===== config.mk =====
export PLATFORM = asap7
export DESIGN_NAME = motoro301_uart_cmd_rx
export DESIGN_NICKNAME = d
export VERILOG_FILES = /design/src/rtl/motoro301_pkg.sv /design/src/rtl/motoro301_uart_rx.sv /design/src/rtl/motoro301_uart_cmd_rx.sv
export SDC_FILE = /design/constraint.sdc
export NUM_CORES = 1
export LEC_CHECK = 0
export BUFFER_PORTS_ARGS = -buffer_cell BUFx4_ASAP7_75t_R
export CAP_MARGIN = 20
export CORE_ASPECT_RATIO = 0.5
export CORE_MARGIN = 1.2
export CORE_UTILIZATION = 45
export CORNER = BC
export DETAILED_ROUTE_END_ITERATION = 7
export PLACE_DENSITY = 0.71
export SYNTH_ARGS = -nofsm -noshare
export SYNTH_HDL_FRONTEND = slang
export SYNTH_HIERARCHICAL = 1
export SYNTH_MINIMUM_KEEP_SIZE = 0
export SYNTH_SLANG_ARGS = --single-unit

===== constraint.sdc =====
# times in ps, capacitances in fF
create_clock -name clk50mhz -period 270 [get_ports clk50mhz]
set_clock_uncertainty 5 [all_clocks]
set_input_delay 13.5 -clock clk50mhz [delete_from_list [all_inputs] [get_ports clk50mhz]]
set_output_delay 13.5 -clock clk50mhz [all_outputs]
set_load 2 [all_outputs]

===== src/rtl/motoro301_pkg.sv =====
// Shared definitions for the UART command receiver: command bytes,
// receive FSM encoding and the default bit period.
package motoro301_pkg;

    // 50 MHz / 115200 baud
    localparam int DEFAULT_CLKS_PER_BIT = 434;

    // Receive FSM encoding
    localparam logic [1:0] ST_IDLE  = 2'd0;
    localparam logic [1:0] ST_START = 2'd1;
    localparam logic [1:0] ST_DATA  = 2'd2;
    localparam logic [1:0] ST_STOP  = 2'd3;

    // ASCII command bytes (case-sensitive)
    localparam logic [7:0] CMD_START = 8'h53; // 'S'
    localparam logic [7:0] CMD_STOP  = 8'h54; // 'T'
    localparam logic [7:0] CMD_FSTOP = 8'h58; // 'X'
    localparam logic [7:0] CMD_INV   = 8'h52; // 'R'
    localparam logic [7:0] CMD_INC   = 8'h2B; // '+'
    localparam logic [7:0] CMD_DEC   = 8'h2D; // '-'

    // True when the byte is one of the recognised commands
    function automatic logic is_command(input logic [7:0] b);
        logic hit;
        case (b)
            CMD_START, CMD_STOP, CMD_FSTOP,
            CMD_INV, CMD_INC, CMD_DEC: hit = 1'b1;
            default:                   hit = 1'b0;
        endcase
        return hit;
    endfunction

endpackage


===== src/rtl/motoro301_uart_rx.sv =====
// UART 8N1 receiver: input synchroniser, start/data/stop FSM and the
// raw byte / valid / framing-error strobes (one cycle each).
module motoro301_uart_rx
    import motoro301_pkg::*;
#(
    parameter int CLKS_PER_BIT = DEFAULT_CLKS_PER_BIT,
    parameter int SYNC_STAGES  = 2
) (
    input  logic       clk_i,
    input  logic       rst_i,
    input  logic       rx_i,
    output logic [7:0] byte_o,
    output logic       valid_o,
    output logic       frame_err_o
);

    localparam logic [15:0] BIT_LAST  = 16'(CLKS_PER_BIT - 1);
    localparam logic [15:0] HALF_LAST = 16'((CLKS_PER_BIT / 2) - 1);

    logic [SYNC_STAGES-1:0] sync_q;
    logic                   rx_s;

    logic [1:0]  state_q,     state_d;
    logic [15:0] baud_q,      baud_d;
    logic [2:0]  bit_cnt_q,   bit_cnt_d;
    logic [7:0]  shift_q,     shift_d;
    logic [7:0]  byte_q,      byte_d;
    logic        valid_q,     valid_d;
    logic        frame_err_q, frame_err_d;

    // Synchroniser flops reset to idle-high so release never looks like a start bit
    always_ff @(posedge clk_i or posedge rst_i) begin
        if (rst_i) begin
            sync_q <= '1;
        end else begin
            sync_q <= {sync_q[SYNC_STAGES-2:0], rx_i};
        end
    end

    assign rx_s = sync_q[SYNC_STAGES-1];

    // Next-state logic: half-bit start qualification, then full-bit sampling
    always_comb begin
        state_d     = state_q;
        baud_d      = baud_q;
        bit_cnt_d   = bit_cnt_q;
        shift_d     = shift_q;
        byte_d      = byte_q;
        valid_d     = 1'b0;
        frame_err_d = 1'b0;
        case (state_q)
            ST_IDLE: begin
                baud_d    = 16'd0;
                bit_cnt_d = 3'd0;
                if (!rx_s) begin
                    state_d = ST_START;
                end else begin
                    state_d = ST_IDLE;
                end
            end
            ST_START: begin
                if (baud_q == HALF_LAST) begin
                    baud_d = 16'd0;
                    // Line back high at mid-start: treat as a glitch
                    if (rx_s) begin
                        state_d = ST_IDLE;
                    end else begin
                        state_d = ST_DATA;
                    end
                end else begin
                    baud_d = baud_q + 16'd1;
                end
            end
            ST_DATA: begin
                if (baud_q == BIT_LAST) begin
                    baud_d    = 16'd0;
                    shift_d   = {rx_s, shift_q[7:1]};
                    bit_cnt_d = bit_cnt_q + 3'd1;
                    if (bit_cnt_q == 3'd7) begin
                        state_d = ST_STOP;
                    end else begin
                        state_d = ST_DATA;
                    end
                end else begin
                    baud_d = baud_q + 16'd1;
                end
            end
            ST_STOP: begin
                if (baud_q == BIT_LAST) begin
                    baud_d  = 16'd0;
                    state_d = ST_IDLE;
                    if (rx_s) begin
                        valid_d = 1'b1;
                        byte_d  = shift_q;
                    end else begin
                        frame_err_d = 1'b1;
                    end
                end else begin
                    baud_d = baud_q + 16'd1;
                end
            end
            default: begin
                state_d   = ST_IDLE;
                baud_d    = 16'd0;
                bit_cnt_d = 3'd0;
            end
        endcase
    end

    // Receiver state registers
    always_ff @(posedge clk_i or posedge rst_i) begin
        if (rst_i) begin
            state_q     <= ST_IDLE;
            baud_q      <= 16'd0;
            bit_cnt_q   <= 3'd0;
            shift_q     <= 8'h00;
            byte_q      <= 8'h00;
            valid_q     <= 1'b0;
            frame_err_q <= 1'b0;
        end else begin
            state_q     <= state_d;
            baud_q      <= baud_d;
            bit_cnt_q   <= bit_cnt_d;
            shift_q     <= shift_d;
            byte_q      <= byte_d;
            valid_q     <= valid_d;
            frame_err_q <= frame_err_d;
        end
    end

    assign byte_o      = byte_q;
    assign valid_o     = valid_q;
    assign frame_err_o = frame_err_q;

endmodule


===== src/rtl/motoro301_uart_cmd_rx.sv =====
// UART command receiver top: turns received ASCII bytes into the motor
// controller's level requests and frequency step pulses.
module motoro301_uart_cmd_rx
    import motoro301_pkg::*;
#(
    parameter int CLKS_PER_BIT = DEFAULT_CLKS_PER_BIT,
    parameter int SYNC_STAGES  = 2
) (
    input  logic       clk50mhz,
    input  logic       reset,
    input  logic       uRx,
    output logic [7:0] rxData,
    output logic       rxValid,
    output logic       frameErr,
    output logic       cmdErr,
    output logic       m3start,
    output logic       m3forceStop,
    output logic       m3invRotate,
    output logic       m3freqINC,
    output logic       m3freqDEC
);

    logic [7:0] rx_byte_s;
    logic       rx_valid_s;
    logic       frame_err_s;

    logic [7:0] rx_data_q,   rx_data_d;
    logic       rx_valid_q,  rx_valid_d;
    logic       frame_err_q, frame_err_d;
    logic       cmd_err_q,   cmd_err_d;
    logic       start_q,     start_d;
    logic       fstop_q,     fstop_d;
    logic       inv_q,       inv_d;
    logic       inc_q,       inc_d;
    logic       dec_q,       dec_d;

    motoro301_uart_rx #(
        .CLKS_PER_BIT (CLKS_PER_BIT),
        .SYNC_STAGES  (SYNC_STAGES)
    ) u_rx (
        .clk_i       (clk50mhz),
        .rst_i       (reset),
        .rx_i        (uRx),
        .byte_o      (rx_byte_s),
        .valid_o     (rx_valid_s),
        .frame_err_o (frame_err_s)
    );

    // Command decode; the raw strobes are re-timed so every output moves on the same edge
    always_comb begin
        rx_data_d   = rx_data_q;
        rx_valid_d  = rx_valid_s;
        frame_err_d = frame_err_s;
        cmd_err_d   = 1'b0;
        start_d     = start_q;
        fstop_d     = fstop_q;
        inv_d       = inv_q;
        inc_d       = 1'b0;
        dec_d       = 1'b0;
        if (rx_valid_s) begin
            rx_data_d = rx_byte_s;
            case (rx_byte_s)
                CMD_START: begin
                    start_d = 1'b1;
                    fstop_d = 1'b0;
                end
                CMD_STOP:  start_d = 1'b0;
                CMD_FSTOP: begin
                    fstop_d = 1'b1;
                    start_d = 1'b0;
                end
                CMD_INV:   inv_d   = ~inv_q;
                CMD_INC:   inc_d   = 1'b1;
                CMD_DEC:   dec_d   = 1'b1;
                default:   cmd_err_d = ~is_command(rx_byte_s);
            endcase
        end else begin
            cmd_err_d = 1'b0;
        end
    end

    // Output registers; reset clears every output at once, including mid-frame
    always_ff @(posedge clk50mhz or posedge reset) begin
        if (reset) begin
            rx_data_q   <= 8'h00;
            rx_valid_q  <= 1'b0;
            frame_err_q <= 1'b0;
            cmd_err_q   <= 1'b0;
            start_q     <= 1'b0;
            fstop_q     <= 1'b0;
            inv_q       <= 1'b0;
            inc_q       <= 1'b0;
            dec_q       <= 1'b0;
        end else begin
            rx_data_q   <= rx_data_d;
            rx_valid_q  <= rx_valid_d;
            frame_err_q <= frame_err_d;
            cmd_err_q   <= cmd_err_d;
            start_q     <= start_d;
            fstop_q     <= fstop_d;
            inv_q       <= inv_d;
            inc_q       <= inc_d;
            dec_q       <= dec_d;
        end
    end

    assign rxData      = rx_data_q;
    assign rxValid     = rx_valid_q;
    assign frameErr    = frame_err_q;
    assign cmdErr      = cmd_err_q;
    assign m3start     = start_q;
    assign m3forceStop = fstop_q;
    assign m3invRotate = inv_q;
    assign m3freqINC   = inc_q;
    assign m3freqDEC   = dec_q;

endmodule

## Yosys cells after proc, flatten, opt, wreduce, memory -nomap -nowiden

Cells that the tools add are included.

- Register bits after elaboration: 57
- Bits of input ports: 3

- Equality and inequality tests: 15
- Multiplexer cells: 28
- $add $sub $neg: 2
- Reductions and logical operators: 14
- Bitwise logic cells: 2

Operator list:

| cell | count |
|---|---|
| 16-bit one-hot mux with 3 select lines | 1 |
| 8-bit by 7-bit equality test with 1-bit output, second input constant | 4 |
| 16-bit 2-to-1 mux | 2 |
| 16-bit by 1-bit adder with 16-bit output, second input constant | 1 |
| 16-bit by 8-bit equality test with 1-bit output, second input constant | 1 |
| 16-bit by 9-bit equality test with 1-bit output, second input constant | 1 |
| 8-bit by 6-bit equality test with 1-bit output, second input constant | 2 |
| 1-bit 2-to-1 mux | 16 |
| 2-bit AND reduction | 5 |
| 2-bit 2-to-1 mux | 4 |
| 2-bit one-hot mux with 4 select lines | 1 |
| 2-bit by 1-bit inequality test with 1-bit output, second input constant | 3 |
| 3-bit one-hot mux with 2 select lines | 1 |
| 3-bit AND reduction | 2 |
| 2-bit nonzero test | 3 |
| 6-bit OR reduction | 1 |
| 2-bit equality test, second input constant | 2 |
| 1-bit one-hot mux with 2 select lines | 2 |
| 2-bit OR reduction | 2 |
| 3-bit by 1-bit adder with 3-bit output, second input constant | 1 |
| 3-bit equality test, second input constant | 1 |
| 3-bit 2-to-1 mux | 1 |
| 2-bit by 1-bit equality test with 1-bit output, second input constant | 1 |
| 2-bit zero test | 1 |
| 1-bit inverter | 2 |

## Depth between registers and ports, before layout

- Word-level depth: 7
- Gate-level depth with buffers: 7

## Hierarchy

Netlist, hierarchy kept.

By module, submodules not included:

| module | instances | cells an instance | area each (µm²) |
|---|---|---|---|
| motoro301_uart_rx | 1 | 206 | 32.061 |
| motoro301_uart_cmd_rx | 1 | 83 | 11.431 |

## Worst setup path before layout

No wires, ideal clock.

- Path kind: register to register
- From: register u_rx.baud_q[4]
- To: register u_rx.baud_q[15]
- Arrival: 190.9 ps
- Setup slack: 58.8 ps
- Cell stages (with the launch flop): 8
- Period minus slack after synthesis: 211.2 ps
- Buffers on the path: 3
- Cell sequence: DFFASRHQNx1 -> BUFx6f -> OR5x1 -> BUFx3 -> OR4x1 -> BUFx6f -> OR5x1 -> OAI21x1

- Longest elaborated chain between the ends: 3
- Elaborated cells between the ends (all ways): 6
- Those cells by class: add/sub: 1; eq/ne: 2; mux: 3

RTL lines:

| item | line | source |
|---|---|---|
| start: declaration | motoro301_uart_rx.sv:24 | `logic [15:0] baud_q, baud_d;` |
| start signal: assignment | motoro301_uart_rx.sv:122 | `baud_q <= baud_d;` |
| 16-bit by 1-bit adder with 16-bit output, or another cell as far along | motoro301_uart_rx.sv:71, motoro301_uart_rx.sv:85, motoro301_uart_rx.sv:99 |  |
| 16-bit 2-to-1 mux (on tied branches) | motoro301_uart_rx.sv:62, motoro301_uart_rx.sv:75, motoro301_uart_rx.sv:89 |  |
| 16-bit one-hot mux with 3 select lines * | motoro301_uart_rx.sv:51 | `case (state_q)` |
| via u_rx.baud_d[15] | motoro301_uart_rx.sv:24 |  |

Mark *: on every way through the listed nets, which the timed path passes. The rest lies on a longest branch.
A chain may end at the register's enable or synchronous reset.

## Final worst setup path

- From: register u_rx.baud_q[6]
- To: register u_rx.baud_q[7]

The elaborated chain is that of the path after synthesis.

==> results.cfg <==
[outcome]
status = completed

[final_layout]
num_antenna_cells = 0
layout.cells.non_filler = 422
drive_above_1_share = 0.2554
finalNetCount = 370
syn_to_final_growth_pct = 15.62

[setup_path]
critPathBufInv = 0
crit_slowest_cell = DFFASRHQNx1
worstSetupPathType = register to register
arrival_ps = 269
worstPathMaxFanout = 19
critPathLaunchType = register
cp_slowest_stage_delay_ps = 64
critPathTopFamily = simple AND/OR/NAND/NOR gates
critical_path.cell_chain = AND5x1, AND5x2, AOI21x1, OA211x2
worstPathRequired_ps = 307
worst_setup_path_end_kind = register

[floorplanning]
io_pins = 19
die_y_um = 9.352
dieWidth_um = 16.30
fp.coreArea_um2 = 93.31
die_area_um2 = 152.5
row_count = 25
start_util = 0.4661

[clock_network]
cts_setup_buffers = 0
htree_levels = 3
clk_pin_slew_worst_paths_ps = 16
cts_buffers = 9
clock-sinks = 57
clock_path_buffers = 2
cts_tree = done
clk_latency_ps = 47
clockRootBuffer = BUFx4

[synth]
ys_async_sr_fraction = 1.000
netlist_instances = 289
avgSynthCellArea_um2 = 0.1505
synth_cell_types = 33
synthesis.area_um2 = 43.49
synth_seq_cells = 57
yosys_warnings = 33
ys.flop_type = DFFASRHQNx1
seq_area_frac_synth = 0.4968

[power_and_ir_drop]
cellLeakagePower_nw = 24.61
intPower_w = 0.0003162
clkPwrFrac = 0.572
pwr-share-seq = 0.385
peakVddDrop_mv = 2.352
sw_frac_of_total = 0.3229
p_sw_w = 0.0001508
comb_power_share = 0.042
power_density_nw_per_um2 = 9288

[placed_design]
gp_congestion = 0.5639
place_hpwl_um = 534.9
numPortBuffers = 18
placed_cells_incl_taps = 400

[job]
max_cap_violations = 0

[drt]
dr.pass1.iters = 4
wl_m4_um = 63
antenna_left = 0
wl_m3_um = 395
drt_iter0_drc = 48
vias = 2906
vias_per_cell = 6.886
drcViolationCount = 0
drt-total-wl_um = 737
routedWlPerCell_um = 1.746
wl_m2_um = 263
maxUsedRoutingLayer = M5

[timing]
slew_violations = 0
fmax_mhz = 4306
worst_slew_pin_slew_ps = 113.1
setup_viol = 0
relSlewSlack = 0.6467
rsz0062_at_grt = no
hold_violations = 0
min_period_over_period = 0.8602
finalSetupTns_ps = 0
min_period_ps = 232.2

[grt]
grt_max_degree = 20
grt_pass1_vias = 2816
grt_first_pass_wirelength_mm = 1.277
grt_usage = 0.06475
gr-total-overflow = 0

[worst_hold_path]
min_path_type = input port to async pin
## worst paths after layout
path	from	to	slack, ps	depth (start not counted)
worst max-delay path	u_rx/baud_q[6]$_DFF_PP0_	u_rx/baud_q[7]$_DFF_PP0_	38	4
worst min-delay path	reset	frameErr$_DFF_PP0_	11	4
worst max register to register	u_rx/baud_q[6]$_DFF_PP0_	u_rx/baud_q[7]$_DFF_PP0_	38	4
worst min register to register	u_rx/sync_q[0]$_DFF_PP1_	u_rx/sync_q[1]$_DFF_PP1_	26	1
max in group asynchronous	reset	u_rx/sync_q[0]$_DFF_PP1_	170	5
min in group clk50mhz	uRx	u_rx/sync_q[0]$_DFF_PP1_	13	5
## worst min-delay path, stage by stage
cell and delay, ps:
BUFx2 11, BUFx2 12, BUFx4 17, INVx1 37
## cells in the final DEF (no fill, tap or decap), types with 10 or more instances in the layout
master and count:
BUFx4 27, INVx1 46, OA21x2 18, AND5x1 20, DFFASRHQNx1 57, NOR2x1 10, AOI21x1 18, OR4x1 10
TIEHIx1 57, NAND2x1 15
## registers in the layout, summed over array words and instances (netlist names), 2 cells and up
signal	cells
u_rx/sync_q	2
u_rx/bit_cnt_q	3
u_rx/byte_o	8
u_rx/baud_q	16
u_rx/state_q	2
rxData	8
u_rx/shift_q	8
## through the flow
stage / hold slack, ps / setup slack (ps) / utilization / area, µm² / total power, W
global route: 11.13 / 29.18 / 0.5389 / 50.29 / 0.0004800
finish: 11.04 / 37.76 / 0.5389 / 50.29 / 0.0004671
global placement: 15.21 / 45.96 / 0.5152 / 48.07 / 0.0002025
CTS: 0.06108 / 38.39 / 0.5373 / 50.14 / 0.0004680
floorplan: -1.472 / 58.82 / - / 45.90 / 0.0001989
detailed placement: 15.16 / 41.94 / 0.5152 / 48.07 / 0.0002028
## layer usage
metal	track usage	vias to the layer above
M1	-	1110
M2	0.1321	1632
M3	0.1368	147
M4	0.02765	17
M5	0.01790	0
M6	0	0
M7	0	-
## synthesized netlist by cell type (3+ instances only)
| cell type | n | area [µm²] |
|---|---|---|
| DFFASRHQNx1 | 57 | 21.61 |
| AO21x1 | 5 | 0.4374 |
| AND5x1 | 20 | 2.333 |
| INVx1 | 46 | 2.012 |
| OR5x1 | 6 | 0.6998 |
| OR3x1 | 5 | 0.4374 |
| BUFx3 | 5 | 0.4374 |
| AND3x1 | 3 | 0.2624 |
| AND4x1 | 8 | 0.8165 |
| OAI21x1 | 8 | 0.9331 |
| OR4x1 | 10 | 1.021 |
| NOR3x1 | 3 | 0.4811 |
| NOR2x1 | 10 | 0.8748 |
| BUFx2 | 11 | 0.8019 |
| OA21x2 | 18 | 1.837 |
| NAND2x1 | 15 | 1.312 |
| OA211x2 | 8 | 0.9331 |
| AND2x2 | 4 | 0.3499 |
| BUFx6f | 4 | 0.5832 |
| AOI21x1 | 18 | 2.100 |
| OR2x2 | 4 | 0.3499 |
| XOR2x2 | 4 | 0.6415 |
| XNOR2x2 | 3 | 0.4811 |
## power by group through the flow
stage	Combinational (W)	Clock [W]	Sequential (W)
final	0.0000197	0.000267	0.000180
after CTS	0.0000189	0.000269	0.000180
after global placement	0.0000173	0	0.000185
after detailed placement	0.0000177	0	0.000185
after global routing	0.0000217	0.000278	0.000180
after floorplan	0.0000138	0	0.000185
## cells by family after synthesis
group / Yosys count / synth area share
xor gates and xnor gates: 8 / 0.02984
and+or+nand+nor: 91 / 0.2176
buffers and inverters: 68 / 0.09085
AOI/OAI and AO/OA: 63 / 0.1629
DFF: 57 / 0.4968
other: 2 / 0.002011
## final cells by class
cell class                 instances  area, µm²
fill                             475      43.03
sequential                        57      21.61
multi-input combinational        162      17.85
timing repair buffer              32      2.974
tie                               57      2.493
inverter                          48      2.129
tap                               50      1.458
clock buffer                      11      1.327
clock inverter                     5     0.4520
## repair_timing
| action | CTS | global route |
|---|---|---|
| hold buffers | 4 | 2 |
| resized for setup | 0 | 0 |
| endpoints found under the hold margin | 32 | 2 |
Note: power is estimated with default switching activity, not from simulation.
